This design was run with a modified .lib file in place of the original IHP SG13G2 PDK's. Gate delays, capacitances and power were changed (see the excerpt below), so these are not the results of the original IHP SG13G2. The PDK's .lef, .gds and wire RC files are unchanged.

===== src/rtl/sram_test_pkg.sv =====
`default_nettype none
// ------------------------------------------------------------------
// sram_test_pkg : shared types and data-pattern helper for the march BIST
// Revision 1.0
// ------------------------------------------------------------------
package sram_test_pkg;

   localparam int DEFAULT_TIMEOUT = 16;

   typedef enum logic [1:0] {
      PH_P0 = 2'd0,
      PH_P1 = 2'd1,
      PH_P2 = 2'd2
   } phase_e;

   typedef enum logic [2:0] {
      ST_IDLE    = 3'd0,
      ST_ISSUE   = 3'd1,
      ST_WAIT    = 3'd2,
      ST_ADVANCE = 3'd3,
      ST_DONE    = 3'd4
   } state_e;

   typedef enum logic [1:0] {
      PAT_ZERO    = 2'd0,
      PAT_CHECKER = 2'd1,
      PAT_ADDR    = 2'd2,
      PAT_ONES    = 2'd3
   } pattern_e;

   function automatic logic [7:0] pattern_data(input logic [7:0] addr_lo, input pattern_e sel);
      case (sel)
         PAT_ZERO:    return 8'h00;
         PAT_CHECKER: return 8'h55;
         PAT_ADDR:    return addr_lo;
         default:     return 8'hFF;
      endcase
   endfunction

endpackage
`default_nettype wire


===== src/rtl/sram_march_tester_if.sv =====
`default_nettype none
// ------------------------------------------------------------------
// sram_march_tester_if : command/response bus between the BIST and the SRAM controller
// Revision 1.0
// ------------------------------------------------------------------
interface sram_march_tester_if #(
   parameter int ADDR_W = 21,
   parameter int DATA_W = 8
) ();
   logic              mem_start;
   logic              mem_rw;
   logic [ADDR_W-1:0] mem_addr;
   logic [DATA_W-1:0] mem_wdata;
   logic [DATA_W-1:0] mem_rdata;
   logic              mem_ready;
   logic              mem_busy;

   modport master (
      output mem_start, mem_rw, mem_addr, mem_wdata,
      input  mem_rdata, mem_ready, mem_busy
   );

   modport slave (
      input  mem_start, mem_rw, mem_addr, mem_wdata,
      output mem_rdata, mem_ready, mem_busy
   );
endinterface
`default_nettype wire


===== src/rtl/sram_op_issuer.sv =====
`default_nettype none
// ------------------------------------------------------------------
// sram_op_issuer : registers one command onto the bus and waits for busy or a timeout
// Revision 1.0
// ------------------------------------------------------------------
module sram_op_issuer
   import sram_test_pkg::*;
#(
   parameter int ADDR_W  = 21,
   parameter int DATA_W  = 8,
   parameter int TIMEOUT = DEFAULT_TIMEOUT
) (
   input  logic              clk,
   input  logic              reset_n,
   input  logic              issue,
   input  logic              cmd_rw,
   input  logic [ADDR_W-1:0] cmd_addr,
   input  logic [DATA_W-1:0] cmd_wdata,
   output logic              op_done,
   output logic              op_timeout,
   sram_march_tester_if.master mem
);
   localparam int CNT_W = $clog2(TIMEOUT + 1);

   logic             waiting;
   logic [CNT_W-1:0] wait_cnt;

   assign op_done    = waiting && mem.mem_busy;
   assign op_timeout = waiting && !mem.mem_busy && (wait_cnt == CNT_W'(TIMEOUT));

   // Address/rw/data only load on issue, so they stay put for the whole wait.
   always_ff @(posedge clk or negedge reset_n) begin
      if (!reset_n) begin
         mem.mem_start <= 1'b0;
         mem.mem_rw    <= 1'b1;
         mem.mem_addr  <= '0;
         mem.mem_wdata <= '0;
         waiting       <= 1'b0;
         wait_cnt      <= '0;
      end else begin
         mem.mem_start <= issue;
         if (issue) begin
            mem.mem_rw    <= cmd_rw;
            mem.mem_addr  <= cmd_addr;
            mem.mem_wdata <= cmd_wdata;
         end
         if (mem.mem_start) begin
            waiting  <= 1'b1;
            wait_cnt <= '0;
         end else if (op_done || op_timeout) begin
            waiting <= 1'b0;
         end else if (waiting) begin
            wait_cnt <= wait_cnt + 1'b1;
         end
      end
   end

endmodule
`default_nettype wire


===== src/rtl/sram_march_tester.sv =====
`default_nettype none
// ------------------------------------------------------------------
// sram_march_tester : three-element march BIST sequencer with read-back compare
// Revision 1.0
// ------------------------------------------------------------------
module sram_march_tester
   import sram_test_pkg::*;
#(
   parameter int ADDR_W  = 21,
   parameter int DATA_W  = 8,
   parameter int ERR_W   = 16,
   parameter int TIMEOUT = DEFAULT_TIMEOUT
) (
   input  logic              clk,
   input  logic              reset_n,
   input  logic              test_start,
   input  logic [1:0]        pattern_sel,
   input  logic [ADDR_W-1:0] last_addr,
   sram_march_tester_if.master mem,
   output logic              test_busy,
   output logic              test_done,
   output logic              test_pass,
   output logic              test_timeout,
   output logic [ERR_W-1:0]  err_count,
   output logic [ADDR_W-1:0] first_err_addr,
   output logic [DATA_W-1:0] first_err_data
);
   state_e            state, next_state;
   phase_e            phase, nxt_phase, op_phase;
   logic [ADDR_W-1:0] cur_addr, nxt_addr, op_addr, last_r;
   logic              p1_write, nxt_p1w, op_p1w;
   pattern_e          sel_r, op_sel;
   logic              issue, load_first, last_op;
   logic              op_done, op_timeout;
   logic              cmd_rw;
   logic [DATA_W-1:0] cmd_pat, cmd_wdata, cur_pat, exp_data;
   logic              mismatch;

   always_ff @(posedge clk or negedge reset_n) begin
      if (!reset_n) state <= ST_IDLE;
      else          state <= next_state;
   end

   always_comb begin
      next_state = state;
      issue      = 1'b0;
      load_first = 1'b0;
      case (state)
         ST_IDLE, ST_DONE: begin
            if (test_start) begin
               next_state = ST_ISSUE;
               issue      = 1'b1;
               load_first = 1'b1;
            end
         end
         ST_ISSUE: next_state = ST_WAIT;
         ST_WAIT: begin
            if (op_timeout)   next_state = ST_DONE;
            else if (op_done) next_state = ST_ADVANCE;
         end
         ST_ADVANCE: begin
            if (last_op) begin
               next_state = ST_DONE;
            end else begin
               next_state = ST_ISSUE;
               issue      = 1'b1;
            end
         end
         default: next_state = ST_IDLE;
      endcase
   end

   // Successor of the current op; P1 alternates read/write at each address.
   always_comb begin
      nxt_phase = phase;
      nxt_addr  = cur_addr;
      nxt_p1w   = 1'b0;
      last_op   = 1'b0;
      case (phase)
         PH_P0: begin
            if (cur_addr == last_r) begin
               nxt_phase = PH_P1;
               nxt_addr  = '0;
            end else begin
               nxt_addr = cur_addr + 1'b1;
            end
         end
         PH_P1: begin
            if (!p1_write)                nxt_p1w   = 1'b1;
            else if (cur_addr == last_r)  nxt_phase = PH_P2;
            else                          nxt_addr  = cur_addr + 1'b1;
         end
         default: begin
            if (cur_addr == '0) last_op  = 1'b1;
            else                nxt_addr = cur_addr - 1'b1;
         end
      endcase
   end

   assign op_phase  = load_first ? PH_P0 : nxt_phase;
   assign op_addr   = load_first ? '0 : nxt_addr;
   assign op_p1w    = load_first ? 1'b0 : nxt_p1w;
   assign op_sel    = load_first ? pattern_e'(pattern_sel) : sel_r;
   assign cmd_rw    = (op_phase == PH_P2) || ((op_phase == PH_P1) && !op_p1w);
   assign cmd_pat   = DATA_W'(pattern_data(8'(op_addr), op_sel));
   assign cmd_wdata = cmd_rw ? '0 : ((op_phase == PH_P0) ? cmd_pat : ~cmd_pat);

   always_ff @(posedge clk or negedge reset_n) begin
      if (!reset_n) begin
         phase    <= PH_P0;
         cur_addr <= '0;
         p1_write <= 1'b0;
         sel_r    <= PAT_ZERO;
         last_r   <= '0;
      end else if (issue) begin
         phase    <= op_phase;
         cur_addr <= op_addr;
         p1_write <= op_p1w;
         if (load_first) begin
            sel_r  <= op_sel;
            last_r <= last_addr;
         end
      end
   end

   sram_op_issuer #(
      .ADDR_W  (ADDR_W),
      .DATA_W  (DATA_W),
      .TIMEOUT (TIMEOUT)
   ) u_issuer (
      .clk        (clk),
      .reset_n    (reset_n),
      .issue      (issue),
      .cmd_rw     (cmd_rw),
      .cmd_addr   (op_addr),
      .cmd_wdata  (cmd_wdata),
      .op_done    (op_done),
      .op_timeout (op_timeout),
      .mem        (mem)
   );

   // P1 reads expect the true pattern, P2 reads its complement.
   assign cur_pat  = DATA_W'(pattern_data(8'(mem.mem_addr), sel_r));
   assign exp_data = (phase == PH_P1) ? cur_pat : ~cur_pat;
   assign mismatch = (state == ST_WAIT) && mem.mem_rw && mem.mem_ready && (mem.mem_rdata != exp_data);

   always_ff @(posedge clk or negedge reset_n) begin
      if (!reset_n) begin
         test_busy      <= 1'b0;
         test_done      <= 1'b0;
         test_pass      <= 1'b0;
         test_timeout   <= 1'b0;
         err_count      <= '0;
         first_err_addr <= '0;
         first_err_data <= '0;
      end else begin
         test_busy <= (next_state != ST_IDLE) && (next_state != ST_DONE);
         if (load_first) begin
            test_done      <= 1'b0;
            test_pass      <= 1'b0;
            test_timeout   <= 1'b0;
            err_count      <= '0;
            first_err_addr <= '0;
            first_err_data <= '0;
         end else begin
            if (mismatch) begin
               if (err_count != {ERR_W{1'b1}}) err_count <= err_count + 1'b1;
               if (err_count == '0) begin
                  first_err_addr <= mem.mem_addr;
                  first_err_data <= mem.mem_rdata;
               end
            end
            if (op_timeout) test_timeout <= 1'b1;
            if ((next_state == ST_DONE) && (state != ST_DONE)) begin
               test_done <= 1'b1;
               test_pass <= (err_count == '0) && !op_timeout;
            end
         end
      end
   end

endmodule
`default_nettype wire


===== src/flat_wrapper.sv =====
// flat-port wrapper written by rule: the top's interface ports become plain ports
module sram_march_tester_flat import sram_test_pkg::*;
#(
   parameter int ADDR_W  = 21,
   parameter int DATA_W  = 8,
   parameter int ERR_W   = 16,
   parameter int TIMEOUT = DEFAULT_TIMEOUT
)
  (clk, reset_n, test_start, pattern_sel, last_addr, test_busy, test_done, test_pass, test_timeout, err_count, first_err_addr, first_err_data, mem_mem_start, mem_mem_rw, mem_mem_addr, mem_mem_wdata, mem_mem_rdata, mem_mem_ready, mem_mem_busy);
  sram_march_tester_if #(.ADDR_W(ADDR_W), .DATA_W(DATA_W)) mem_i ();
  input  logic clk;
  input  logic reset_n;
  input  logic test_start;
  input  logic [1:0] pattern_sel;
  input  logic [ADDR_W-1:0] last_addr;
  output logic test_busy;
  output logic test_done;
  output logic test_pass;
  output logic test_timeout;
  output logic [ERR_W-1:0] err_count;
  output logic [ADDR_W-1:0] first_err_addr;
  output logic [DATA_W-1:0] first_err_data;
  output wire logic [$bits(mem_i.mem_start)-1:0] mem_mem_start;
  output wire logic [$bits(mem_i.mem_rw)-1:0] mem_mem_rw;
  output wire logic [$bits(mem_i.mem_addr)-1:0] mem_mem_addr;
  output wire logic [$bits(mem_i.mem_wdata)-1:0] mem_mem_wdata;
  input wire logic [$bits(mem_i.mem_rdata)-1:0] mem_mem_rdata;
  input wire logic [$bits(mem_i.mem_ready)-1:0] mem_mem_ready;
  input wire logic [$bits(mem_i.mem_busy)-1:0] mem_mem_busy;
  assign mem_mem_start = mem_i.mem_start;
  assign mem_mem_rw = mem_i.mem_rw;
  assign mem_mem_addr = mem_i.mem_addr;
  assign mem_mem_wdata = mem_i.mem_wdata;
  assign mem_i.mem_rdata = mem_mem_rdata;
  assign mem_i.mem_ready = mem_mem_ready;
  assign mem_i.mem_busy = mem_mem_busy;
  sram_march_tester #(.ADDR_W(ADDR_W), .DATA_W(DATA_W), .ERR_W(ERR_W), .TIMEOUT(TIMEOUT)) u_core (.clk(clk), .reset_n(reset_n), .test_start(test_start), .pattern_sel(pattern_sel), .last_addr(last_addr), .mem(mem_i), .test_busy(test_busy), .test_done(test_done), .test_pass(test_pass), .test_timeout(test_timeout), .err_count(err_count), .first_err_addr(first_err_addr), .first_err_data(first_err_data));
endmodule

===== config.mk =====
export PLATFORM = ihp-sg13g2
export DESIGN_NAME = sram_march_tester_flat
export DESIGN_NICKNAME = d
export VERILOG_FILES = /design/src/rtl/sram_test_pkg.sv /design/src/rtl/sram_march_tester_if.sv /design/src/rtl/sram_op_issuer.sv /design/src/rtl/sram_march_tester.sv /design/src/flat_wrapper.sv
export SDC_FILE = /design/constraint.sdc
export NUM_CORES = 1
export LEC_CHECK = 0
export ABC_AREA = 1
export BUFFER_PORTS_ARGS = -buffer_cell sg13g2_buf_2
export CORE_ASPECT_RATIO = 0.7
export CORE_MARGIN = 20
export CORE_UTILIZATION = 30
export CTS_CLUSTER_SIZE = 7
export DETAILED_ROUTE_END_ITERATION = 8
export LIB_FILES = /design/modified/sg13g2_stdcell_typ_1p20V_25C.lib
export PLACE_DENSITY = 0.47
export SYNTH_ARGS = -nofsm -noshare
export SYNTH_HDL_FRONTEND = slang
export SYNTH_SLANG_ARGS = --single-unit

===== constraint.sdc =====
create_clock -name clk -period 2.6 [get_ports clk]
set_input_delay 0.52 -clock clk [delete_from_list [all_inputs] [get_ports clk]]
set_output_delay 0.52 -clock clk [all_outputs]
set_load 0.02 [all_outputs]

===== ihp-sg13g2_excerpts/config.mk =====
# From ihp-sg13g2/config.mk (excerpt)
# The design's config.mk overrides what is set with ?=.
export DONT_USE_CELLS += \
sg13g2_lgcp_1 \
sg13g2_sighold \
sg13g2_slgcp_1 \
sg13g2_dfrbp_2
export IO_PLACER_V ?= Metal2
export IO_PLACER_H ?= Metal3
export MIN_ROUTING_LAYER    ?= Metal2
export MAX_ROUTING_LAYER    ?= Metal5

===== ihp-sg13g2_excerpts/tech.lef =====
# From ihp-sg13g2/lef/sg13g2_tech.lef (excerpt)
LAYER Metal1
  TYPE ROUTING ;
  DIRECTION HORIZONTAL ;
  PITCH 0.42 ;
  WIDTH 0.16 ;
END Metal1
LAYER Metal2
  TYPE ROUTING ;
  DIRECTION VERTICAL ;
  PITCH 0.48 ;
  WIDTH 0.20 ;
END Metal2
LAYER Metal3
  TYPE ROUTING ;
  DIRECTION HORIZONTAL ;
  PITCH 0.42 ;
  WIDTH 0.20 ;
END Metal3
LAYER Metal4
  TYPE ROUTING ;
  DIRECTION VERTICAL ;
  PITCH 0.48 ;
  WIDTH 0.20 ;
END Metal4
LAYER Metal5
  TYPE ROUTING ;
  DIRECTION HORIZONTAL ;
  PITCH 0.42 ;
  WIDTH 0.20 ;
END Metal5
# From ihp-sg13g2/lef/sg13g2_stdcell.lef (excerpt)
SITE CoreSite
  CLASS CORE ;
  SIZE 0.48 BY 3.78 ;
END CoreSite

===== ihp-sg13g2_excerpts/setRC.tcl =====
# From ihp-sg13g2/setRC.tcl (excerpt)
# Resistance in kohm and capacitance in pF, per um of wire. Final timing uses extracted values instead.
set_layer_rc -layer Metal2 -resistance 2.53519E-03 -capacitance 1.69121E-04
set_layer_rc -layer Metal3 -resistance 1.54329E-03 -capacitance 1.82832E-04
set_layer_rc -layer Metal4 -resistance 6.31424E-04 -capacitance 1.66454E-04
set_layer_rc -layer Metal5 -resistance 6.84051E-04 -capacitance 8.57431E-05
set_wire_rc -signal -resistance 2.07259E-03 -capacitance 1.73072E-04
set_wire_rc -clock -resistance 2.48603E-03 -capacitance 1.44812E-04

===== ihp-sg13g2_excerpts/modified/cells.lib =====
/* Modified .lib (not the original IHP SG13G2 values) */
/* Excerpt of the modified library that the flow read. It holds, for a selection of cell families,
   the type with the most total area after synthesis of the first run. It also covers part of the
   worst setup path after synthesis of the first run. Delay tables are given for some arcs of that
   path, cut to the rows and columns near its slews and loads. Further tables are examples, with
   their first few index points only. Everything else is left out. */
/* /design/modified/sg13g2_stdcell_typ_1p20V_25C.lib (modified) */
library (sg13g2_stdcell_typ_1p20V_25C) {
  delay_model : table_lookup;
  capacitive_load_unit (1,pf);
  leakage_power_unit : "1pW";
  time_unit : "1ns";
  voltage_unit : "1V";
  nom_voltage : 1.2;
  power_lut_template (POWER_7x7ds1) {
    variable_1 : input_transition_time;
    variable_2 : total_output_net_capacitance;
  }
  lu_table_template (TIMING_DELAY_7x7ds1) {
    variable_1 : input_net_transition;
    variable_2 : total_output_net_capacitance;
  }
  power_lut_template (passive_POWER_7x1ds1) {
    variable_1 : input_transition_time;
  }
  cell (sg13g2_a21oi_1) {
    area : 9.072;
    cell_leakage_power : 108.753;
    pin (Y) {
      direction : "output";
      function : "!((A1*A2)+B1)";
    }
    pin (A1) {
      direction : "input";
      capacitance : 0.00274267;
      rise_capacitance : 0.00271719;
      fall_capacitance : 0.00276815;
    }
    pin (A2) {
      direction : "input";
      capacitance : 0.00277504;
      rise_capacitance : 0.0028172;
      fall_capacitance : 0.00273288;
    }
    pin (B1) {
      direction : "input";
      capacitance : 0.00261924;
      rise_capacitance : 0.00268341;
      fall_capacitance : 0.00255509;
    }
  }
  cell (sg13g2_a21oi_2) {
    area : 14.5152;
    pin (Y) {
      direction : "output";
      function : "!((A1*A2)+B1)";
      timing () {
        related_pin : "A1";
        timing_sense : negative_unate;
        timing_type : combinational;
        cell_fall (TIMING_DELAY_7x7ds1) {
          index_1 ("0.0186, 0.0966");
          index_2 ("0.001, 0.0468, 0.078");
          values ( \
            "0.032846, 0.121602, 0.180021", \
            "0.0579887, 0.159851, 0.218688" \
          );
        }
      }
    }
    pin (A1) {
      direction : "input";
      capacitance : 0.00528987;
      rise_capacitance : 0.00523988;
      fall_capacitance : 0.00533984;
    }
    pin (A2) {
      direction : "input";
      capacitance : 0.00553305;
      rise_capacitance : 0.00561594;
      fall_capacitance : 0.00545017;
    }
    pin (B1) {
      direction : "input";
      capacitance : 0.0051325;
      rise_capacitance : 0.0052613;
      fall_capacitance : 0.00500369;
    }
  }
  cell (sg13g2_and3_1) {
    area : 12.7008;
    cell_leakage_power : 129.063;
    pin (X) {
      direction : "output";
      function : "(A*B*C)";
      timing () {
        related_pin : "A";
        timing_sense : positive_unate;
        timing_type : combinational;
        cell_rise (TIMING_DELAY_7x7ds1) {
          index_1 ("0.0186, 0.0966, 0.174");
          index_2 ("0.001, 0.0234");
          values ( \
            "0.112376, 0.206885", \
            "0.152125, 0.247273", \
            "0.181061, 0.278128" \
          );
        }
      }
    }
    pin (A) {
      direction : "input";
      capacitance : 0.00230751;
      rise_capacitance : 0.00230103;
      fall_capacitance : 0.00231398;
    }
    pin (B) {
      direction : "input";
      capacitance : 0.00228811;
      rise_capacitance : 0.00232644;
      fall_capacitance : 0.00224978;
    }
    pin (C) {
      direction : "input";
      capacitance : 0.00229546;
      rise_capacitance : 0.00234472;
      fall_capacitance : 0.0022462;
    }
  }
  cell (sg13g2_buf_1) {
    area : 7.2576;
    cell_leakage_power : 150.031;
    pin (X) {
      direction : "output";
      function : "A";
    }
    pin (A) {
      direction : "input";
      capacitance : 0.00178808;
      rise_capacitance : 0.00181126;
      fall_capacitance : 0.0017649;
    }
  }
  cell (sg13g2_buf_16) {
    area : 45.36;
    pin (X) {
      direction : "output";
      function : "A";
      timing () {
        related_pin : "A";
        timing_sense : positive_unate;
        timing_type : combinational;
        cell_rise (TIMING_DELAY_7x7ds1) {
          index_1 ("0.0966, 0.174");
          index_2 ("0.001, 0.3744");
          values ( \
            "0.132926, 0.239662", \
            "0.167597, 0.277195" \
          );
        }
      }
    }
    pin (A) {
      direction : "input";
      capacitance : 0.0134694;
      rise_capacitance : 0.0136953;
      fall_capacitance : 0.0132436;
    }
  }
  cell (sg13g2_dfrbpq_1) {
    area : 48.9888;
    cell_leakage_power : 474.78;
    pin (Q) {
      direction : "output";
      function : "IQ";
      timing () {
        related_pin : "CLK";
        timing_sense : non_unate;
        timing_type : rising_edge;
        cell_rise (TIMING_DELAY_7x7ds1) {
          index_1 ("0.0186, 0.0966, 0.174");
          index_2 ("0.0234, 0.039");
          values ( \
            "0.217125, 0.259575", \
            "0.254508, 0.297071", \
            "0.279545, 0.322098" \
          );
        }
      }
    }
    pin (CLK) {
      direction : "input";
      capacitance : 0.00268659;
      rise_capacitance : 0.00288027;
      fall_capacitance : 0.00246063;
      internal_power () {
        rise_power (passive_POWER_7x1ds1) {
          index_1 ("0.0186, 0.0966");
          values ( \
            "0.00684902, 0.00660951" \
          );
        }
      }
    }
    pin (D) {
      direction : "input";
      capacitance : 0.00137703;
      rise_capacitance : 0.00136724;
      fall_capacitance : 0.00138683;
    }
    pin (RESET_B) {
      direction : "input";
      capacitance : 0.00493406;
      rise_capacitance : 0.00494369;
      fall_capacitance : 0.00492603;
    }
    ff (IQ,IQN) {
      clear : "RESET_B'";
      clocked_on : "CLK";
      next_state : "D";
    }
  }
  cell (sg13g2_inv_1) {
    area : 5.4432;
    cell_leakage_power : 55.4428;
    pin (Y) {
      direction : "output";
      function : "!(A)";
      timing () {
        related_pin : "A";
        timing_sense : negative_unate;
        timing_type : combinational;
        cell_rise (TIMING_DELAY_7x7ds1) {
          index_1 ("0.0186, 0.0966");
          index_2 ("0.001, 0.0234");
          values ( \
            "0.0215929, 0.0891417", \
            "0.0418251, 0.133748" \
          );
        }
      }
    }
    pin (A) {
      direction : "input";
      capacitance : 0.00260938;
      rise_capacitance : 0.00265647;
      fall_capacitance : 0.0025623;
    }
  }
  cell (sg13g2_mux2_1) {
    area : 18.144;
    cell_leakage_power : 231.559;
    pin (X) {
      direction : "output";
      function : "(!S*A0)+(S*A1)";
      timing () {
        related_pin : "A0";
        timing_sense : positive_unate;
        timing_type : combinational;
        cell_rise (TIMING_DELAY_7x7ds1) {
          index_1 ("0.0186, 0.0966");
          index_2 ("0.001, 0.0234, 0.039");
          values ( \
            "0.0972031, 0.184091, 0.238706", \
            "0.140898, 0.228195, 0.282929" \
          );
        }
      }
    }
    pin (A0) {
      direction : "input";
      capacitance : 0.00269713;
      rise_capacitance : 0.00273832;
      fall_capacitance : 0.00265594;
    }
    pin (A1) {
      direction : "input";
      capacitance : 0.00279807;
      rise_capacitance : 0.00283909;
      fall_capacitance : 0.00275705;
    }
    pin (S) {
      direction : "input";
      capacitance : 0.0048988;
      rise_capacitance : 0.00494369;
      fall_capacitance : 0.00485391;
    }
  }
  cell (sg13g2_nand2_1) {
    area : 7.2576;
    cell_leakage_power : 78.8082;
    pin (Y) {
      direction : "output";
      function : "!(A*B)";
      timing () {
        related_pin : "A";
        timing_sense : negative_unate;
        timing_type : combinational;
        cell_rise (TIMING_DELAY_7x7ds1) {
          index_1 ("0.174, 0.3294, 0.6408");
          index_2 ("0.001, 0.0234, 0.039");
          values ( \
            "0.0639316, 0.192703, 0.251852", \
            "0.0794552, 0.254508, 0.328768", \
            "0.0970797, 0.344241, 0.444435" \
          );
        }
      }
      internal_power () {
        related_pin : "B";
        rise_power (POWER_7x7ds1) {
          index_1 ("0.0186, 0.0966, 0.174");
          index_2 ("0.001, 0.0234, 0.039");
          values ( \
            "0.00191815, 0.00206323, 0.00203896", \
            "0.00176814, 0.00192937, 0.00193448", \
            "0.00188254, 0.00186873, 0.00190522" \
          );
        }
      }
    }
    pin (A) {
      direction : "input";
      capacitance : 0.0023376;
      rise_capacitance : 0.00237139;
      fall_capacitance : 0.00230382;
    }
    pin (B) {
      direction : "input";
      capacitance : 0.00241228;
      rise_capacitance : 0.00250778;
      fall_capacitance : 0.00231676;
    }
  }
  cell (sg13g2_nand3_1) {
    area : 9.072;
    pin (Y) {
      direction : "output";
      function : "!(A*B*C)";
      timing () {
        related_pin : "C";
        timing_sense : negative_unate;
        timing_type : combinational;
        cell_fall (TIMING_DELAY_7x7ds1) {
          index_1 ("0.0186, 0.0966");
          index_2 ("0.001, 0.0234");
          values ( \
            "0.0674383, 0.227165", \
            "0.0978136, 0.26404" \
          );
        }
      }
    }
    pin (A) {
      direction : "input";
      capacitance : 0.00233261;
      rise_capacitance : 0.00236175;
      fall_capacitance : 0.00230348;
    }
    pin (B) {
      direction : "input";
      capacitance : 0.00243769;
      rise_capacitance : 0.00252308;
      fall_capacitance : 0.0023523;
    }
    pin (C) {
      direction : "input";
      capacitance : 0.00241313;
      rise_capacitance : 0.0025112;
      fall_capacitance : 0.00231505;
    }
  }
  cell (sg13g2_nor2_1) {
    area : 7.2576;
    cell_leakage_power : 63.8511;
    pin (Y) {
      direction : "output";
      function : "!(A+B)";
    }
    pin (A) {
      direction : "input";
      capacitance : 0.00294946;
      rise_capacitance : 0.00292181;
      fall_capacitance : 0.0029771;
    }
    pin (B) {
      direction : "input";
      capacitance : 0.00283149;
      rise_capacitance : 0.00290299;
      fall_capacitance : 0.00275998;
    }
  }
  cell (sg13g2_nor3_2) {
    area : 16.3296;
    pin (Y) {
      direction : "output";
      function : "!(A+B+C)";
      timing () {
        related_pin : "C";
        timing_sense : negative_unate;
        timing_type : combinational;
        cell_rise (TIMING_DELAY_7x7ds1) {
          index_1 ("0.0966, 0.174, 0.3294");
          index_2 ("0.001, 0.0468");
          values ( \
            "0.093862, 0.381833", \
            "0.113118, 0.423155", \
            "0.139574, 0.503291" \
          );
        }
      }
    }
    pin (A) {
      direction : "input";
      capacitance : 0.0055869;
      rise_capacitance : 0.00552309;
      fall_capacitance : 0.00565071;
    }
    pin (B) {
      direction : "input";
      capacitance : 0.00557925;
      rise_capacitance : 0.00557765;
      fall_capacitance : 0.00558084;
    }
    pin (C) {
      direction : "input";
      capacitance : 0.00540469;
      rise_capacitance : 0.00557086;
      fall_capacitance : 0.00523852;
    }
  }
  cell (sg13g2_o21ai_1) {
    area : 9.072;
    cell_leakage_power : 103.845;
    pin (Y) {
      direction : "output";
      function : "!((A1+A2)*B1)";
      timing () {
        related_pin : "A1";
        timing_sense : negative_unate;
        timing_type : combinational;
        cell_rise (TIMING_DELAY_7x7ds1) {
          index_1 ("0.0186, 0.0966, 0.174");
          index_2 ("0.001, 0.0234, 0.039");
          values ( \
            "0.0735256, 0.24599, 0.364082", \
            "0.104883, 0.281635, 0.400039", \
            "0.125272, 0.312142, 0.430979" \
          );
        }
      }
      internal_power () {
        related_pin : "B1";
        rise_power (POWER_7x7ds1) {
          index_1 ("0.0186, 0.0966");
          index_2 ("0.001, 0.0234, 0.039");
          values ( \
            "0.00113925, 0.00148473, 0.0014796", \
            "0.00103608, 0.00132595, 0.00135217" \
          );
        }
      }
    }
    pin (A1) {
      direction : "input";
      capacitance : 0.00269724;
      rise_capacitance : 0.00277134;
      fall_capacitance : 0.00262314;
    }
    pin (A2) {
      direction : "input";
      capacitance : 0.00267248;
      rise_capacitance : 0.00282203;
      fall_capacitance : 0.00252293;
    }
    pin (B1) {
      direction : "input";
      capacitance : 0.0025677;
      rise_capacitance : 0.0026397;
      fall_capacitance : 0.00249571;
    }
  }
  cell (sg13g2_xnor2_1) {
    area : 14.5152;
    cell_leakage_power : 292.15;
    pin (Y) {
      direction : "output";
      function : "!(A^B)";
      timing () {
        related_pin : "A";
        timing_sense : non_unate;
        timing_type : combinational;
        cell_rise (TIMING_DELAY_7x7ds1) {
          index_1 ("0.0186, 0.0966");
          index_2 ("0.001, 0.0234");
          values ( \
            "0.0516763, 0.177094", \
            "0.0778409, 0.207654" \
          );
        }
      }
    }
    pin (A) {
      direction : "input";
      capacitance : 0.00432878;
      rise_capacitance : 0.00435433;
      fall_capacitance : 0.00430322;
    }
    pin (B) {
      direction : "input";
      capacitance : 0.003918;
      rise_capacitance : 0.0039344;
      fall_capacitance : 0.0039016;
    }
  }
}

Results with the modified .lib:
# == Word level (Yosys, flattened, before mapping) ==
# Index checks and enable logic that the tools add are counted.
# word_totals
reg_bits,115
inputBits,36
output_inout_bits,80
# classes
n_addsub,4
eq_ne,22
n_mux,51
n_bitwise,2
n_reduce_logical,37
# ops
operator,count
21-bit 2-to-1 mux,8
16-bit 2-to-1 mux,3
8-bit 2-to-1 mux,6
8-bit case mux with 3 select lines,2
21-bit case mux with 2 select lines,1
"21-bit by 1-bit adder with 21-bit output, second input constant",1
21-bit == test,1
21-bit zero test,1
"21-bit by 1-bit subtractor with 21-bit output, second input constant",1
"16-bit by 1-bit adder with 16-bit output, second input constant",1
16-bit zero test,1
1-bit 2-to-1 mux,16
"16-bit inequality test, second input constant",1
8-bit NOT,2
5-bit 2-to-1 mux,3
2-bit nonzero test,7
3-bit 2-to-1 mux,4
3-bit case mux with 4 select lines,1
1-bit logical AND,10
2-bit 2-to-1 mux,5
"2-bit by 1-bit == test with 1-bit output, second input constant",4
2-bit zero test,4
8-bit inequality test,1
2-bit AND reduction,4
other kinds (19),28

# == Logic depth before layout (Yosys ltp) ==
# Gate-level depths: netlist of the first run.
# logic_depth
ltp_word,9
mapped_depth,20

# == Modules after synthesis ==
# A second synthesis of the first run with hierarchy kept.
# unflattened
hier_cells,849
hier_area_um2,13284.5
# modules_own_cells
module,instances,cells_per_inst,area_each_um2,seq_area_each_um2
sram_march_tester,1,742,10564.7,4849.9
sram_op_issuer,1,107,2719.8,1812.6

# == Worst setup path before layout of the first run ==
# No wires, ideal clock.
# synth_timing
path_type,register to register
start,register u_core.cur_addr[0]
end,register u_core.cur_addr[20]
setup_time_ns,0.119
t_arrival_ns,2.152
path_slack_ns,0.330
path_stages_with_launch,15
path_buffers,1
path_cell_list,dfrbpq_1 -> buf_16 -> nand3_1 -> nor2b_2 -> nand4_1 -> nor2b_2 -> nand4_1 -> nor3_2 -> nand4_1 -> nor2b_2 -> nand4_1 -> nand2_1 -> nand2_2 -> nand2_2 -> a21oi_2
# synth_between
elab_chain_len,6
elab_cells_between_ends,17
cone_classes,2 x add/sub; 3 x eq/ne; 10 x mux; 2 x reduce/logical
# synth_lines
element,line,rtl
from (decl),sram_march_tester.sv:30,"logic [ADDR_W-1:0] cur_addr, nxt_addr, op_addr, last_r;"
from (signal assigned),sram_march_tester.sv:117,cur_addr <= op_addr;
branches (longest 6 deep; another with 21-bit by 1-bit adder with 21-bit output),--,
# Parallel ways; which one is timed is not known. The select of a mux whose other input is x is not followed.
# A chain may end at the register's enable or synchronous reset.

# == Worst setup path in the final report of the first run ==
# layout_timing
start,register u_core.err_count[2]
end,register u_core.err_count[7]
# layout_between
elab_chain_len,4
elab_cells_between_ends,7
cone_classes,1 x add/sub; 1 x eq/ne; 3 x mux; 2 x reduce/logical
# layout_lines
element,line,rtl
from (decl),sram_march_tester.sv:24,"output logic [ERR_W-1:0] err_count,"
from (signal assigned),sram_march_tester.sv:167,if (err_count != {ERR_W{1'b1}}) err_count <= err_count + 1'b1;
16-bit by 1-bit adder with 16-bit output,sram_march_tester.sv:167,
16-bit 2-to-1 mux,sram_march_tester.sv:167,
16-bit 2-to-1 mux,sram_march_tester.sv:166,if (mismatch) begin
16-bit 2-to-1 mux,sram_march_tester.sv:158,if (load_first) begin
# Parallel ways exist; a longest one is shown, timed or not. The select of a mux whose other input is x is not followed.

# == Use of the excerpt's cells after synthesis of the first run ==
# synth_cell_usage
cell,count,area_um2
dfrbpq_1,115,5633.7
nand2_1,129,936.2
o21ai_1,82,743.9
a21oi_1,56,508.0
xnor2_1,35,508.0
inv_1,92,500.8
mux2_1,19,344.7
nand3_1,23,208.7
buf_1,28,203.2
nor2_1,25,181.4
buf_16,2,90.7
nor3_2,3,49.0
a21oi_2,2,29.0
and3_1,2,25.4
types not in the excerpt (20),128,1481.9
all cells,741,11444.7

# == Slew, load and delay along the worst setup path after synthesis of the first run ==
# No wires, ideal clock.
# synth_launch
path_type,register to register
launch_clk_at_ns,0.0000
# synth_arcs
cell,pins,edges,input_transition_ns,load_cap_pF,cell_delay_ns,t_out_ns
dfrbpq_1,CLK -> Q,rise -> rise,0.0000,0.0337,0.2362,0.2362
buf_16,A -> X,rise -> rise,0.1415,0.0287,0.1611,0.3973
nand3_1,C -> Y,rise -> fall,0.0384,0.0100,0.1401,0.5373
nor2b_2,A -> Y,fall -> rise,0.1388,0.0089,0.1152,0.6526
nand4_1,A -> Y,rise -> fall,0.1001,0.0116,0.2037,0.8563
nor2b_2,A -> Y,fall -> rise,0.1986,0.0114,0.1417,0.9980
nand4_1,A -> Y,rise -> fall,0.1237,0.0129,0.2263,1.2243
nor3_2,C -> Y,fall -> rise,0.2180,0.0050,0.1491,1.3733
nand4_1,A -> Y,rise -> fall,0.1313,0.0108,0.2072,1.5805
nor2b_2,A -> Y,fall -> rise,0.1939,0.0125,0.1465,1.7269
nand4_1,A -> Y,rise -> fall,0.1284,0.0103,0.2017,1.9287
nand2_1,A -> Y,fall -> rise,0.1885,0.0046,0.0868,2.0155
nand2_2,A -> Y,rise -> fall,0.0706,0.0044,0.0594,2.0748
nand2_2,A -> Y,fall -> rise,0.0421,0.0052,0.0387,2.1136
a21oi_2,A1 -> Y,rise -> fall,0.0328,0.0014,0.0382,2.1518
# synth_path_end
t_arrival_ns,2.1518
t_required_ns,2.4813
path_slack_ns,0.3295

Results with the modified .lib:
==> flow_summary.html, run 1 <==
<table>
<tr><th>Metric</th><th>Value</th></tr>
<tr><th colspan="2">Status</th></tr>
<tr><td>Status</td><td>finished, violations left</td></tr>
<tr><td>Violated checks</td><td>fanout limit</td></tr>
<tr><th colspan="2">Final layout</th></tr>
<tr><td>Most common cell after layout, fill and taps aside</td><td>buf_2</td></tr>
<tr><td>Filler Cells Inserted</td><td>roughly 2.4k</td></tr>
<tr><td>Area growth from synthesis to layout</td><td>26.8%</td></tr>
<tr><td>Net count reported at finish</td><td>about 1.0k</td></tr>
<tr><td>Register area</td><td>approximately 0.0056 mm²</td></tr>
<tr><td>Total area of multi-input combinational cells</td><td>0.00484 mm²</td></tr>
<tr><td>Final Instance Area</td><td>~0.015 mm²</td></tr>
<tr><td>Final Core Density</td><td>roughly 39%</td></tr>
<tr><td>Fraction of layout instances using a drive strength above 1</td><td>approximately 23%</td></tr>
<tr><td>Antenna cell count</td><td>0</td></tr>
<tr><td>Top library cells by usage in the layout, fill and taps aside</td><td>buf_2, nand2_1, dfrbpq_1, buf_1, inv_1</td></tr>
<tr><th colspan="2">Logic synthesis</th></tr>
<tr><td>Simple logic cell fraction of the synthesized area</td><td>around a fifth</td></tr>
<tr><td>Synth warn</td><td>1</td></tr>
<tr><td>Combinational family with the most area after synthesis</td><td>simple AND/OR/NAND/NOR gates</td></tr>
<tr><td>Total standard cell area after synthesis</td><td>between 0.01 and 0.015 mm²</td></tr>
<tr><td>Top cells by area in the synthesized netlist</td><td>dfrbpq_1, nand2_1, o21ai_1</td></tr>
<tr><td>Syn avg cell area</td><td>~15 µm²</td></tr>
<tr><td>Synthesized flop and latch total</td><td>about 120</td></tr>
<tr><td>Most used DFF post-synth</td><td>dfrbpq_1</td></tr>
<tr><td>Post-synthesis cell type with the largest combined area</td><td>dfrbpq_1</td></tr>
<tr><td>Post-synth cell types</td><td>34</td></tr>
<tr><td>Mux cell area share after synthesis</td><td>under 10%</td></tr>
<tr><td>Compound-gate portion of the synthesized area</td><td>around 14%</td></tr>
<tr><td>Sequential element share of the synthesized area</td><td>a little under 50%</td></tr>
<tr><td>Gate Count Post-Synth</td><td>between 700 and 800</td></tr>
<tr><td>Net count of the mapped netlist</td><td>approximately 780</td></tr>
<tr><td>Post-synth top area share</td><td>approximately 49%</td></tr>
<tr><td>XOR/XNOR share of the synthesized area</td><td>6.09%</td></tr>
<tr><th colspan="2">Job</th></tr>
<tr><td>Max-cap viol count</td><td>0</td></tr>
<tr><th colspan="2">Critical path</th></tr>
<tr><td>Worst setup SP type</td><td>register</td></tr>
<tr><td>Count of cell instances traversed by the critical path</td><td>19</td></tr>
<tr><td>Crit path buffers/inverters</td><td>3</td></tr>
<tr><td>Critical path arrival</td><td>about 2.8 ns</td></tr>
<tr><td>WP data required</td><td>~3.0 ns</td></tr>
<tr><td>Origin of the critical flop-to-flop path</td><td>u_core.err_count[2]</td></tr>
<tr><td>Worst-path fanout max</td><td>8</td></tr>
<tr><td>Cell Chain, Critical Path</td><td>nand3_1, nor2_2, nand2_1, nor2_2, nand2_2, nor2b_2, nand2_1, nor2_2, nand2_2, nor2_2, nand2_2, nor2b_2, nand2_1, o21ai_1, inv_4, buf_2, nand2_1, inv_1, nor3_1</td></tr>
<tr><td>Cell count of the worst reg-to-reg path</td><td>19</td></tr>
<tr><td>Critical Path Max Stage Delay</td><td>between 0.2 and 0.25 ns</td></tr>
<tr><td>Start point of the critical path</td><td>u_core.err_count[2]</td></tr>
<tr><td>Worst-path cell with the longest stage delay</td><td>o21ai_1</td></tr>
<tr><td>Critical path start-end classification</td><td>reg -&gt; reg</td></tr>
<tr><td>Cell family contributing the most delay on the critical path</td><td>simple AND/OR/NAND/NOR gates</td></tr>
<tr><td>Sort of element at the end of the critical path</td><td>register</td></tr>
<tr><th colspan="2">Die</th></tr>
<tr><td>Area inside the core boundary</td><td>0.0370 mm²</td></tr>
<tr><td>Chip Width</td><td>between 200 and 300 µm</td></tr>
<tr><td>Starting density of the core</td><td>30.9%</td></tr>
<tr><td>Area of the die</td><td>~0.056 mm²</td></tr>
<tr><td>I/O pin count</td><td>between 100 and 150</td></tr>
<tr><td>Tap cell count</td><td>0</td></tr>
<tr><td>Row Count</td><td>42</td></tr>
<tr><td>Floorplan die height</td><td>~200 µm</td></tr>
<tr><th colspan="2">Power and ir drop</th></tr>
<tr><td>Worst VDD drop</td><td>roughly 7.5 mV</td></tr>
<tr><td>Power, Total</td><td>approximately 6.4 mW</td></tr>
<tr><td>P_leak</td><td>roughly 1400 nW</td></tr>
<tr><td>Power per cell area</td><td>around 440 mW/mm²</td></tr>
<tr><th colspan="2">Clocking</th></tr>
<tr><td>Worst-path clk slew</td><td>approximately 0.04 ns</td></tr>
<tr><td>Number of levels in the clock H-tree</td><td>5</td></tr>
<tr><td>TritonCTS clock tree</td><td>built</td></tr>
<tr><td>Number of buffers added by the clock tree synthesis step</td><td>around 50</td></tr>
<tr><td>Insertion delay of the later-clocked pin in the worst-skew pair</td><td>approximately 0.5 ns</td></tr>
<tr><td>Sinks on Clock Net</td><td>roughly 120</td></tr>
<tr><td>Number of buffers between clock root and the deepest sink</td><td>3</td></tr>
<tr><td>CTS root buffer</td><td>buf_8</td></tr>
<tr><th colspan="2">Min path</th></tr>
<tr><td>Class of the most critical hold timing path</td><td>in -&gt; reg</td></tr>
<tr><td>Hold path depth</td><td>2</td></tr>
<tr><td>Hold path startpoint</td><td>test_start</td></tr>
<tr><th colspan="2">Route</th></tr>
<tr><td>Total detailed-routing wirelength</td><td>between 20000 and 30000 µm</td></tr>
<tr><td>Drt first-iter violations</td><td>between 300 and 400</td></tr>
<tr><td>Post-route ant nets</td><td>0</td></tr>
<tr><td>Via total after detailed routing</td><td>5584</td></tr>
<tr><td>Wire length per cell</td><td>30.3 µm</td></tr>
<tr><td>Vias per cell</td><td>between 5 and 6</td></tr>
<tr><td>Post-route DRC</td><td>0</td></tr>
<tr><td>Length of the first detailed-routing pass in iterations</td><td>4</td></tr>
<tr><th colspan="2">Global route</th></tr>
<tr><td>Via count of the first global-routing pass</td><td>6241</td></tr>
<tr><td>Maximum number of pins on one net before global-route repair</td><td>17</td></tr>
<tr><td>Antenna violations before repair</td><td>0</td></tr>
<tr><td>First-pass GRT wire length</td><td>~44000 µm</td></tr>
<tr><td>Total Routing Usage GR</td><td>under 10%</td></tr>
<tr><td>Global-route congestion overflow total</td><td>0</td></tr>
<tr><th colspan="2">Timing</th></tr>
<tr><td>Number of setup violations in the final report</td><td>0</td></tr>
<tr><td>Final Max Tran Viols</td><td>0</td></tr>
<tr><td>Number of max-fanout violations in the final report</td><td>1</td></tr>
<tr><td>Max transition margin</td><td>a little over four fifths</td></tr>
<tr><td>Final worst path period need</td><td>~2.4 ns</td></tr>
<tr><td>Layout Skew</td><td>between 0.006 and 0.007 ns</td></tr>
<tr><td>Hold Fails Final Rpt</td><td>0</td></tr>
<tr><td>Transition time at the pin with the least slew margin</td><td>~0.41 ns</td></tr>
<tr><td>Post-route clock period utilization</td><td>a little over 90%</td></tr>
<tr><td>Fin Setup TNS</td><td>0 ns</td></tr>
<tr><td>Achievable Freq</td><td>0.411 GHz</td></tr>
<tr><th colspan="2">Placement</th></tr>
<tr><td>Port bufs</td><td>115</td></tr>
<tr><td>Post-detail-place hpwl</td><td>approximately 24000 µm</td></tr>
<tr><td>RePlAce Congestion</td><td>0.508</td></tr>
<tr><td>Area after DPL</td><td>approximately 0.013 mm²</td></tr>
</table>
kinds of logic after synthesis:
kind of cell | Yosys count
XOR/XNOR | 48
AO/OA/AOI/OAI | 167
AND/OR/NAND/NOR | 255
buffers and inverters | 137
multiplexers | 19
flip-flops | 115
cell type report:
cell class              count  share of cell area, %
inverters                  94                   3.58
flip-flops and latches    115                   38.8
clock buffers              62                   11.7
multi-input cells         489                   33.3
repair buffers            220                   12.6
cells in the mapped netlist (9+ instances only):
master,number
a21oi_1,56
a22oi_1,13
buf_1,28
dfrbpq_1,115
inv_1,92
mux2_1,19
nand2_1,129
nand2b_1,9
nand3_1,23
nand4_1,10
nor2_1,25
nor3_1,19
o21ai_1,82
xnor2_1,35
xor2_1,13
flip-flops by register name, summed over array words and instances (netlist names):
signal	flops
u_core.cur_addr	21
u_core.first_err_addr	21
u_core.last_r	21
u_core.err_count	16
u_core.first_err_data	8
u_core.u_issuer.mem.mem_wdata	8
u_core.u_issuer.wait_cnt	5
u_core.state	3
u_core.phase	2
u_core.sel_r	2
u_core.p1_write	1
u_core.test_busy	1
u_core.test_done	1
u_core.test_pass	1
u_core.test_timeout	1
u_core.u_issuer.mem.mem_rw	1
u_core.u_issuer.mem.mem_start	1
u_core.u_issuer.waiting	1
path summary, 6_finish.rpt:
check                                                   end  slack (ns)
max                                     u_core.err_count[7]        0.17
min                                     u_core.err_count[6]        0.22
max reg2reg                             u_core.err_count[7]        0.17
min reg2reg                     u_core.u_issuer.wait_cnt[4]        0.27
max in group asynchronous  u_core.u_issuer.mem.mem_wdata[2]        1.40
min in group asynchronous         u_core.first_err_addr[17]        0.30
where the power goes:
group          switching, mW  internal (mW)
Sequential             0.276           1.91
Combinational           1.35          0.722
Clock                  0.663           1.50
Total                   2.29           4.13
through the flow:
stage | hold WS (ns) | cells | worst slack [ns]
floorplan | 0.246 | 741 | 0.330
global placement | 0.263 | 914 | -0.0278
detailed placement | 0.264 | 914 | 0.0476
CTS | 0.193 | 976 | 0.0142
global route | 0.194 | 980 | -0.0332
finish | 0.224 | 980 | 0.167
per-layer routing:
layer | track usage, % | up-vias | routed length [µm]
Metal1 | - | 3003 | -
Metal2 | 13.1 | 2539 | 12700
Metal4 | 0 | 0 | 238
Metal3 | 14.7 | 42 | 16700
Metal5 | 0 | - | 0
what timing repair did:
item | in CTS | in global routing
setup buffers | 0 | 4
hold endpoints to repair | 0 | 0
endpoints found under the setup margin | 0 | 46
gates resized for setup | 0 | 13
hold buffers | 0 | 0
(Power assumes the default switching activity.)
==> run 2, diff against run 1 <==
- PLACE_DENSITY: 0.47 -> 0.49
- clock period: 2.6 -> 2.1 ns (I/O delays scaled with it)
Results with the modified .lib:
==> flow_summary.html, run 2 (synthesized netlist as in run 1, its figures left out) <==
<table>
<tr><th>Metric</th><th>Value</th></tr>
<tr><th colspan="2">Die</th></tr>
<tr><td>Area inside the core boundary</td><td>0.0370 mm² (unchanged)</td></tr>
<tr><td>Chip Width</td><td>273 µm (unchanged)</td></tr>
<tr><td>Area of the die</td><td>0.0556 mm² (unchanged)</td></tr>
<tr><td>Starting density of the core</td><td>30.9% (unchanged)</td></tr>
<tr><td>Row Count</td><td>42 (unchanged)</td></tr>
<tr><td>Floorplan die height</td><td>203 µm (unchanged)</td></tr>
<tr><td>Tap cell count</td><td>0 (unchanged)</td></tr>
<tr><td>I/O pin count</td><td>116 (unchanged)</td></tr>
<tr><th colspan="2">Final layout</th></tr>
<tr><td>Top library cells by usage in the layout, fill and taps aside</td><td>buf_1, buf_2, dfrbpq_1, nand2_1</td></tr>
<tr><td>Total area of multi-input combinational cells</td><td>0.00507 mm² (+4.8%)</td></tr>
<tr><td>Area growth from synthesis to layout</td><td>39.3%</td></tr>
<tr><td>Filler Cells Inserted</td><td>2347 (-1.0%)</td></tr>
<tr><td>Antenna cell count</td><td>0 (unchanged)</td></tr>
<tr><td>Register area</td><td>0.00565 mm² (+0.26%)</td></tr>
<tr><td>Final standard cell count with taps included and fillers excluded</td><td>1101 (+12%)</td></tr>
<tr><td>Fraction of layout instances using a drive strength above 1</td><td>29.0% (+6.3 points)</td></tr>
<tr><td>Most common cell after layout, fill and taps aside</td><td>buf_1</td></tr>
<tr><td>Final Core Density</td><td>43.0% (+3.9 points)</td></tr>
<tr><td>Leading registers by flop count</td><td>u_core.cur_addr (21), u_core.first_err_addr (21), u_core.last_r (21)</td></tr>
<tr><td>Net count reported at finish</td><td>1126 (+12%)</td></tr>
<tr><th colspan="2">Global route</th></tr>
<tr><td>Via count of the first global-routing pass</td><td>6510 (+4.3%)</td></tr>
<tr><td>Total Routing Usage GR</td><td>7.11% (+0.10 points)</td></tr>
<tr><td>Global-route congestion overflow total</td><td>0 (unchanged)</td></tr>
<tr><td>Antenna violations before repair</td><td>0 (unchanged)</td></tr>
<tr><td>First-pass GRT wire length</td><td>44900 µm (+1.7%)</td></tr>
<tr><td>Maximum number of pins on one net before global-route repair</td><td>17 (unchanged)</td></tr>
<tr><th colspan="2">Timing</th></tr>
<tr><td>RSZ-0062 raised after global routing</td><td>yes</td></tr>
<tr><td>Number of setup violations in the final report</td><td>20 (+20)</td></tr>
<tr><td>Final hold slack</td><td>0.133 ns (-0.0908 ns)</td></tr>
<tr><td>Achievable Freq</td><td>0.443 GHz (+7.7%)</td></tr>
<tr><td>Layout Skew</td><td>0.00868 ns (+0.00216 ns)</td></tr>
<tr><td>Number of max-fanout violations in the final report</td><td>1 (unchanged)</td></tr>
<tr><td>Fin Setup TNS</td><td>-1.77 ns (-1.77 ns)</td></tr>
<tr><td>Post-route clock period utilization</td><td>108% (+14 points)</td></tr>
<tr><td>Hold Fails Final Rpt</td><td>0 (unchanged)</td></tr>
<tr><td>Final Max Tran Viols</td><td>0 (unchanged)</td></tr>
<tr><td>Max transition margin</td><td>86.7% (+3.0 points)</td></tr>
<tr><td>Transition time at the pin with the least slew margin</td><td>0.333 ns (-0.0747 ns)</td></tr>
<tr><td>Final setup slack of the worst path</td><td>-0.159 ns (-0.327 ns)</td></tr>
<tr><td>Final worst path period need</td><td>2.26 ns (-0.173 ns)</td></tr>
<tr><th colspan="2">Critical path</th></tr>
<tr><td>Critical Path Max Stage Delay</td><td>0.24 ns (about the same)</td></tr>
<tr><td>Worst-path cell with the longest stage delay</td><td>o21ai_1</td></tr>
<tr><td>WP data required</td><td>2.47 ns (-0.49 ns)</td></tr>
<tr><td>Most frequent CP cell</td><td>nand2_2</td></tr>
<tr><td>Worst setup SP type</td><td>register</td></tr>
<tr><td>Critical path start-end classification</td><td>reg -&gt; reg</td></tr>
<tr><td>Worst-path fanout max</td><td>7 (-1)</td></tr>
<tr><td>Crit path buffers/inverters</td><td>3 (unchanged)</td></tr>
<tr><td>Sort of element at the end of the critical path</td><td>register</td></tr>
<tr><td>Critical path arrival</td><td>2.63 ns (-0.16 ns)</td></tr>
<tr><td>Cell family contributing the most delay on the critical path</td><td>simple AND/OR/NAND/NOR gates</td></tr>
<tr><td>Cell Chain, Critical Path</td><td>nand3_1, nor2_2, nand2_2, nor2_2, nand2_2, nor2b_2, nand2_2, nor2_2, nand2_2, nor2_2, nand2_2, nor2b_1, nand2_1, o21ai_1, inv_4, buf_1, nand2_2, inv_2, nor3_2</td></tr>
<tr><th colspan="2">Min path</th></tr>
<tr><td>Class of the most critical hold timing path</td><td>in -&gt; reg</td></tr>
<tr><th colspan="2">Job</th></tr>
<tr><td>Max-cap viol count</td><td>0 (unchanged)</td></tr>
<tr><th colspan="2">Route</th></tr>
<tr><td>Wire length per cell</td><td>27.7 µm (-8.7%)</td></tr>
<tr><td>Total detailed-routing wirelength</td><td>30500 µm (+2.6%)</td></tr>
<tr><td>Metal4 wire len</td><td>550 µm (+130%)</td></tr>
<tr><td>Post-route ant nets</td><td>0 (unchanged)</td></tr>
<tr><td>Detailed-routed wire length on Metal3</td><td>16400 µm (-1.9%)</td></tr>
<tr><td>Length of the first detailed-routing pass in iterations</td><td>4 (unchanged)</td></tr>
<tr><td>Vias per cell</td><td>5.50 (-3.5%)</td></tr>
<tr><td>Uppermost routed layer</td><td>Metal5</td></tr>
<tr><td>Drt first-iter violations</td><td>264 (-15%)</td></tr>
<tr><td>Via total after detailed routing</td><td>6056 (+8.5%)</td></tr>
<tr><td>Post-route DRC</td><td>0 (unchanged)</td></tr>
<tr><td>Wire length on Metal2</td><td>13500 µm (+5.9%)</td></tr>
<tr><th colspan="2">Clocking</th></tr>
<tr><td>Number of hold buffers added after CTS</td><td>0 (unchanged)</td></tr>
<tr><td>Number of buffers between clock root and the deepest sink</td><td>3 (unchanged)</td></tr>
<tr><td>CTS root buffer</td><td>buf_8</td></tr>
<tr><td>Sinks on Clock Net</td><td>115 (unchanged)</td></tr>
<tr><td>TritonCTS clock tree</td><td>built</td></tr>
<tr><td>Worst-path clk slew</td><td>0.04 ns (about the same)</td></tr>
<tr><td>Number of levels in the clock H-tree</td><td>5 (unchanged)</td></tr>
<tr><td>Number of buffers added by the clock tree synthesis step</td><td>49 (unchanged)</td></tr>
<tr><td>Insertion delay of the later-clocked pin in the worst-skew pair</td><td>0.51 ns (about the same)</td></tr>
<tr><th colspan="2">Placement</th></tr>
<tr><td>Cell count after placement</td><td>983 (+7.5%)</td></tr>
<tr><td>RePlAce Congestion</td><td>0.503 (-1.1%)</td></tr>
<tr><td>Post-detail-place hpwl</td><td>23800 µm (-0.65%)</td></tr>
<tr><td>Port bufs</td><td>115 (unchanged)</td></tr>
<tr><th colspan="2">Power and ir drop</th></tr>
<tr><td>Power, Total</td><td>8.39 mW (+31%)</td></tr>
<tr><td>Worst VDD drop</td><td>11.7 mV (+56%)</td></tr>
<tr><td>Power per cell area</td><td>527 mW/mm² (+19%)</td></tr>
<tr><td>P_leak</td><td>1340 nW (-4.5%)</td></tr>
<tr><th colspan="2">Status</th></tr>
<tr><td>Status</td><td>finished, violations left</td></tr>
<tr><td>Violated checks</td><td>fanout limit, setup timing</td></tr>
</table>
## run 2: cell types whose count changed in the layout (fill, tap and decap cells not counted), sizes merged
| cell | before | now |
|---|---|---|
| buf | 282 | 403 |
## run 2: per-stage QoR
stage | area [µm²] | setup WS (ns)
after floorplan | 11500 | -0.133
after global placement | 13300 | -0.199
after detailed placement | 13300 | -0.207
after CTS | 15500 | -0.137
after global routing | 15900 | -0.314
final | 15900 | -0.159
## run 2: cell type report
class | instances | share of cell area, %
clock buffer | 62 | 10.6
inverter | 94 | 3.41
multi-input combinational | 489 | 31.8
sequential | 115 | 35.5
timing repair buffer | 341 | 18.7
## run 2: repair_timing
action / in CTS / in global routing
setup buffers: 44 / 26
pin swaps: 13 / 36
hold endpoints to repair: 0 / 0
setup endpoints to repair: 32 / 79
resized for setup: 21 / 83
## run 2: routing by layer
metal / up-vias / track usage [%]
Metal2: 2702 / 14.0
Metal4: 2 / 0
Metal3: 97 / 14.4
Metal5: - / 0
Metal1: 3255 / -
## run 2: worst reg2reg max path, delay by kind of cell (launching register included)
family                 cells  stage delay, ns
buffers and inverters      3            0.27
flip-flops                 1            0.18
AO/OA/AOI/OAI              1            0.24
AND/OR/NAND/NOR           15            1.43
## run 2: final timing paths
check,depth (start not counted),slack [ns],start,end
max in group asynchronous,3,1.05,reset_n,u_core.err_count[14]
min in group asynchronous,1,0.24,reset_n,u_core.first_err_data[1]
max,19,-0.16,u_core.err_count[2],u_core.err_count[10]
max reg2reg,19,-0.16,u_core.err_count[2],u_core.err_count[10]
min reg2reg,1,0.28,u_core.u_issuer.wait_cnt[4],u_core.u_issuer.wait_cnt[4]
min,2,0.13,test_start,u_core.err_count[6]
## run 2: power breakdown
part	switching (mW)	internal [mW]
Clock	0.819	1.86
Sequential	0.283	2.37
Combinational	1.86	1.20
Total	2.96	5.43
==> run 3, diff against run 2 <==
- SETUP_SLACK_MARGIN: not set -> 0.1
Results with the modified .lib:
==> flow_summary.html, run 3 (synthesized netlist as in run 1, its figures left out) <==
<table>
<tr><th>Metric</th><th>Value</th></tr>
<tr><th colspan="2">Clocking</th></tr>
<tr><td>Number of buffers between clock root and the deepest sink</td><td>3 (unchanged)</td></tr>
<tr><td>Worst-path clk slew</td><td>0.03 ns (about the same)</td></tr>
<tr><td>TritonCTS clock tree</td><td>built</td></tr>
<tr><td>Number of levels in the clock H-tree</td><td>5 (unchanged)</td></tr>
<tr><td>Number of hold buffers added after CTS</td><td>0 (unchanged)</td></tr>
<tr><td>Insertion delay of the later-clocked pin in the worst-skew pair</td><td>0.51 ns (about the same)</td></tr>
<tr><td>Number of buffers added by the clock tree synthesis step</td><td>49 (unchanged)</td></tr>
<tr><td>CTS root buffer</td><td>buf_8</td></tr>
<tr><td>Sinks on Clock Net</td><td>115 (unchanged)</td></tr>
<tr><th colspan="2">Global route</th></tr>
<tr><td>Antenna violations before repair</td><td>0 (unchanged)</td></tr>
<tr><td>Global-route congestion overflow total</td><td>0 (unchanged)</td></tr>
<tr><td>Total Routing Usage GR</td><td>7.33% (+0.22 points)</td></tr>
<tr><td>First-pass GRT wire length</td><td>46400 µm (+3.3%)</td></tr>
<tr><td>Via count of the first global-routing pass</td><td>6771 (+4.0%)</td></tr>
<tr><td>Maximum number of pins on one net before global-route repair</td><td>17 (unchanged)</td></tr>
<tr><th colspan="2">Die</th></tr>
<tr><td>Starting density of the core</td><td>30.9% (unchanged)</td></tr>
<tr><td>Chip Width</td><td>273 µm (unchanged)</td></tr>
<tr><td>Floorplan die height</td><td>203 µm (unchanged)</td></tr>
<tr><td>Area inside the core boundary</td><td>0.0370 mm² (unchanged)</td></tr>
<tr><td>Tap cell count</td><td>0 (unchanged)</td></tr>
<tr><td>Row Count</td><td>42 (unchanged)</td></tr>
<tr><td>Area of the die</td><td>0.0556 mm² (unchanged)</td></tr>
<tr><td>I/O pin count</td><td>116 (unchanged)</td></tr>
<tr><th colspan="2">Timing</th></tr>
<tr><td>Transition time at the pin with the least slew margin</td><td>0.360 ns (+0.0270 ns)</td></tr>
<tr><td>Final setup slack of the worst path</td><td>-0.108 ns (+0.0511 ns)</td></tr>
<tr><td>Achievable Freq</td><td>0.453 GHz (+2.3%)</td></tr>
<tr><td>RSZ-0062 raised after global routing</td><td>yes</td></tr>
<tr><td>Layout Skew</td><td>0.0129 ns (+0.00419 ns)</td></tr>
<tr><td>Number of setup violations in the final report</td><td>33 (+65%)</td></tr>
<tr><td>Post-route clock period utilization</td><td>105% (-2.4 points)</td></tr>
<tr><td>Final Max Tran Viols</td><td>0 (unchanged)</td></tr>
<tr><td>Final worst path period need</td><td>2.21 ns (-0.0511 ns)</td></tr>
<tr><td>Number of max-fanout violations in the final report</td><td>1 (unchanged)</td></tr>
<tr><td>Hold Fails Final Rpt</td><td>0 (unchanged)</td></tr>
<tr><td>Max transition margin</td><td>85.7% (-1.1 points)</td></tr>
<tr><th colspan="2">Critical path</th></tr>
<tr><td>Worst setup SP type</td><td>register</td></tr>
<tr><td>Critical path arrival</td><td>2.60 ns (-0.03 ns)</td></tr>
<tr><td>Cell count of the worst reg-to-reg path</td><td>19 (unchanged)</td></tr>
<tr><td>Setup slack, reg-to-reg</td><td>-0.11 ns (+0.05 ns)</td></tr>
<tr><td>Critical Path Max Stage Delay</td><td>0.20 ns (-0.04 ns)</td></tr>
<tr><td>Worst-path cell with the longest stage delay</td><td>dfrbpq_2</td></tr>
<tr><td>Cell Chain, Critical Path</td><td>nor3_2, nand2_2, inv_2, nand2_2, nor2_2, nand4_1, buf_2, nor3_2, nand2_2, buf_1, nand2_2, inv_4, nand2b_1, nand3_1, a21oi_2, nor2_2, a21oi_2, nand2_2, nand2_2</td></tr>
<tr><td>WP data required</td><td>2.49 ns (+0.02 ns)</td></tr>
<tr><td>Critical path start-end classification</td><td>reg -&gt; reg</td></tr>
<tr><td>Reg-to-reg critical path endpoint</td><td>u_core.u_issuer.mem.mem_wdata[1]</td></tr>
<tr><td>Worst-path fanout max</td><td>5 (-2)</td></tr>
<tr><td>Origin of the critical flop-to-flop path</td><td>u_core.cur_addr[0]</td></tr>
<tr><td>Worst setup path endpoint</td><td>u_core.u_issuer.mem.mem_wdata[1]</td></tr>
<tr><td>Start point of the critical path</td><td>u_core.cur_addr[0]</td></tr>
<tr><td>Sort of element at the end of the critical path</td><td>register</td></tr>
<tr><td>Most frequent CP cell</td><td>nand2_2</td></tr>
<tr><th colspan="2">Final layout</th></tr>
<tr><td>Fraction of layout instances using a drive strength above 1</td><td>30.7% (+1.7 points)</td></tr>
<tr><td>Filler Cells Inserted</td><td>2298 (-2.1%)</td></tr>
<tr><td>Most common cell after layout, fill and taps aside</td><td>buf_1</td></tr>
<tr><td>Area growth from synthesis to layout</td><td>42.9%</td></tr>
<tr><td>Antenna cell count</td><td>0 (unchanged)</td></tr>
<tr><td>Top library cells by usage in the layout, fill and taps aside</td><td>buf_1, buf_2, dfrbpq_1, nand2_1, inv_1</td></tr>
<tr><td>Leading registers by flop count</td><td>u_core.cur_addr (21), u_core.first_err_addr (21), u_core.last_r (21)</td></tr>
<tr><td>Net count reported at finish</td><td>1142 (+1.4%)</td></tr>
<tr><td>Final Instance Area</td><td>0.0164 mm² (+2.6%)</td></tr>
<tr><th colspan="2">Power and ir drop</th></tr>
<tr><td>P_leak</td><td>1330 nW (-0.50%)</td></tr>
<tr><td>Power per cell area</td><td>537 mW/mm² (+2.1%)</td></tr>
<tr><td>Worst VDD drop</td><td>6.57 mV (-44%)</td></tr>
<tr><td>Power, Total</td><td>8.79 mW (+4.7%)</td></tr>
<tr><th colspan="2">Route</th></tr>
<tr><td>Vias per cell</td><td>5.54 (+0.68%)</td></tr>
<tr><td>Via total after detailed routing</td><td>6186 (+2.1%)</td></tr>
<tr><td>Length of the first detailed-routing pass in iterations</td><td>5 (+1)</td></tr>
<tr><td>Wire length per cell</td><td>28.0 µm (+1.3%)</td></tr>
<tr><td>Total detailed-routing wirelength</td><td>31300 µm (+2.8%)</td></tr>
<tr><td>Drt first-iter violations</td><td>271 (+2.7%)</td></tr>
<tr><td>Post-route DRC</td><td>0 (unchanged)</td></tr>
<tr><td>Post-route ant nets</td><td>0 (unchanged)</td></tr>
<tr><th colspan="2">Placement</th></tr>
<tr><td>Post-detail-place hpwl</td><td>24000 µm (+0.91%)</td></tr>
<tr><td>RePlAce Congestion</td><td>0.513 (+2.1%)</td></tr>
<tr><td>Area after DPL</td><td>0.0134 mm² (+0.63%)</td></tr>
<tr><td>Port bufs</td><td>115 (unchanged)</td></tr>
<tr><th colspan="2">Status</th></tr>
<tr><td>Status</td><td>finished, violations left</td></tr>
<tr><td>Violated checks</td><td>fanout limit, setup timing</td></tr>
<tr><th colspan="2">Min path</th></tr>
<tr><td>Class of the most critical hold timing path</td><td>in -&gt; reg</td></tr>
<tr><th colspan="2">Job</th></tr>
<tr><td>Max-cap viol count</td><td>0 (unchanged)</td></tr>
</table>
[run 3: changes by cell type in the layout (fill, tap and decap cells not counted), sizes merged]
cell  delta
buf     +16
[run 3: per-stage QoR]
stage | util (%) | setup TNS [ns] | hold WS, ns | instances | setup slack [ns]
2_1_floorplan | - | -1.08 | 0.246 | 741 | -0.133
3_3_place_gp | 36.2 | -4.80 | 0.270 | 984 | -0.149
3_5_place_dp | 36.2 | -5.90 | 0.264 | 984 | -0.181
4_1_cts | 43.1 | -0.104 | 0.0794 | 1106 | -0.0445
5_1_grt | 44.2 | -11.02 | 0.0813 | 1117 | -0.294
6_report | 44.2 | -1.90 | 0.122 | 1117 | -0.108
[run 3: power breakdown]
group | switching [mW] | internal [mW]
sequential | 0.275 | 2.37
clock | 0.821 | 1.86
combinational | 2.04 | 1.43
total | 3.14 | 5.65
[run 3: worst min-delay path by stage]
stage | depth (start not counted) | to | startpoint | slack, ns
2_1_floorplan | 1 | u_core.u_issuer.wait_cnt[4] | u_core.u_issuer.wait_cnt[4] | 0.25
3_5_place_dp | 1 | u_core.u_issuer.wait_cnt[4] | u_core.u_issuer.wait_cnt[4] | 0.26
6_report | 3 | u_core.last_r[15] | last_addr[15] | 0.12
5_1_grt | 3 | u_core.last_r[15] | last_addr[15] | 0.08
4_1_cts | 3 | u_core.last_r[15] | last_addr[15] | 0.08
3_3_place_gp | 1 | u_core.u_issuer.wait_cnt[4] | u_core.u_issuer.wait_cnt[4] | 0.27
[run 3: timing repair]
item / CTS / global route
pin swaps: 23 / 34
hold endpoints to repair: 0 / 0
gates resized for setup: 62 / 64
setup buffers: 62 / 18
setup endpoints to repair: 77 / 80
[run 3: worst max-delay path: cells and delay by family, from the launching register on]
family	cells	cell delay (ns)
AO/OA/AOI/OAI	2	0.21
buffers and inverters	4	0.40
AND/OR/NAND/NOR	13	1.29
flip-flops	1	0.20
[run 3: layout make-up]
cell class	instances	area [µm²]	area share, %
flip-flops and latches	115	5650	34.5
clock buffers	62	1690	10.3
inverters	94	553	3.38
repair buffers	357	3300	20.2
multi-input cells	489	5160	31.6
[run 3: per-layer routing]
layer   GRT usage [%]  wire length (µm)
Metal5              0                66
Metal3           14.7             16700
Metal2           14.4             14100
Metal4          0.107               400
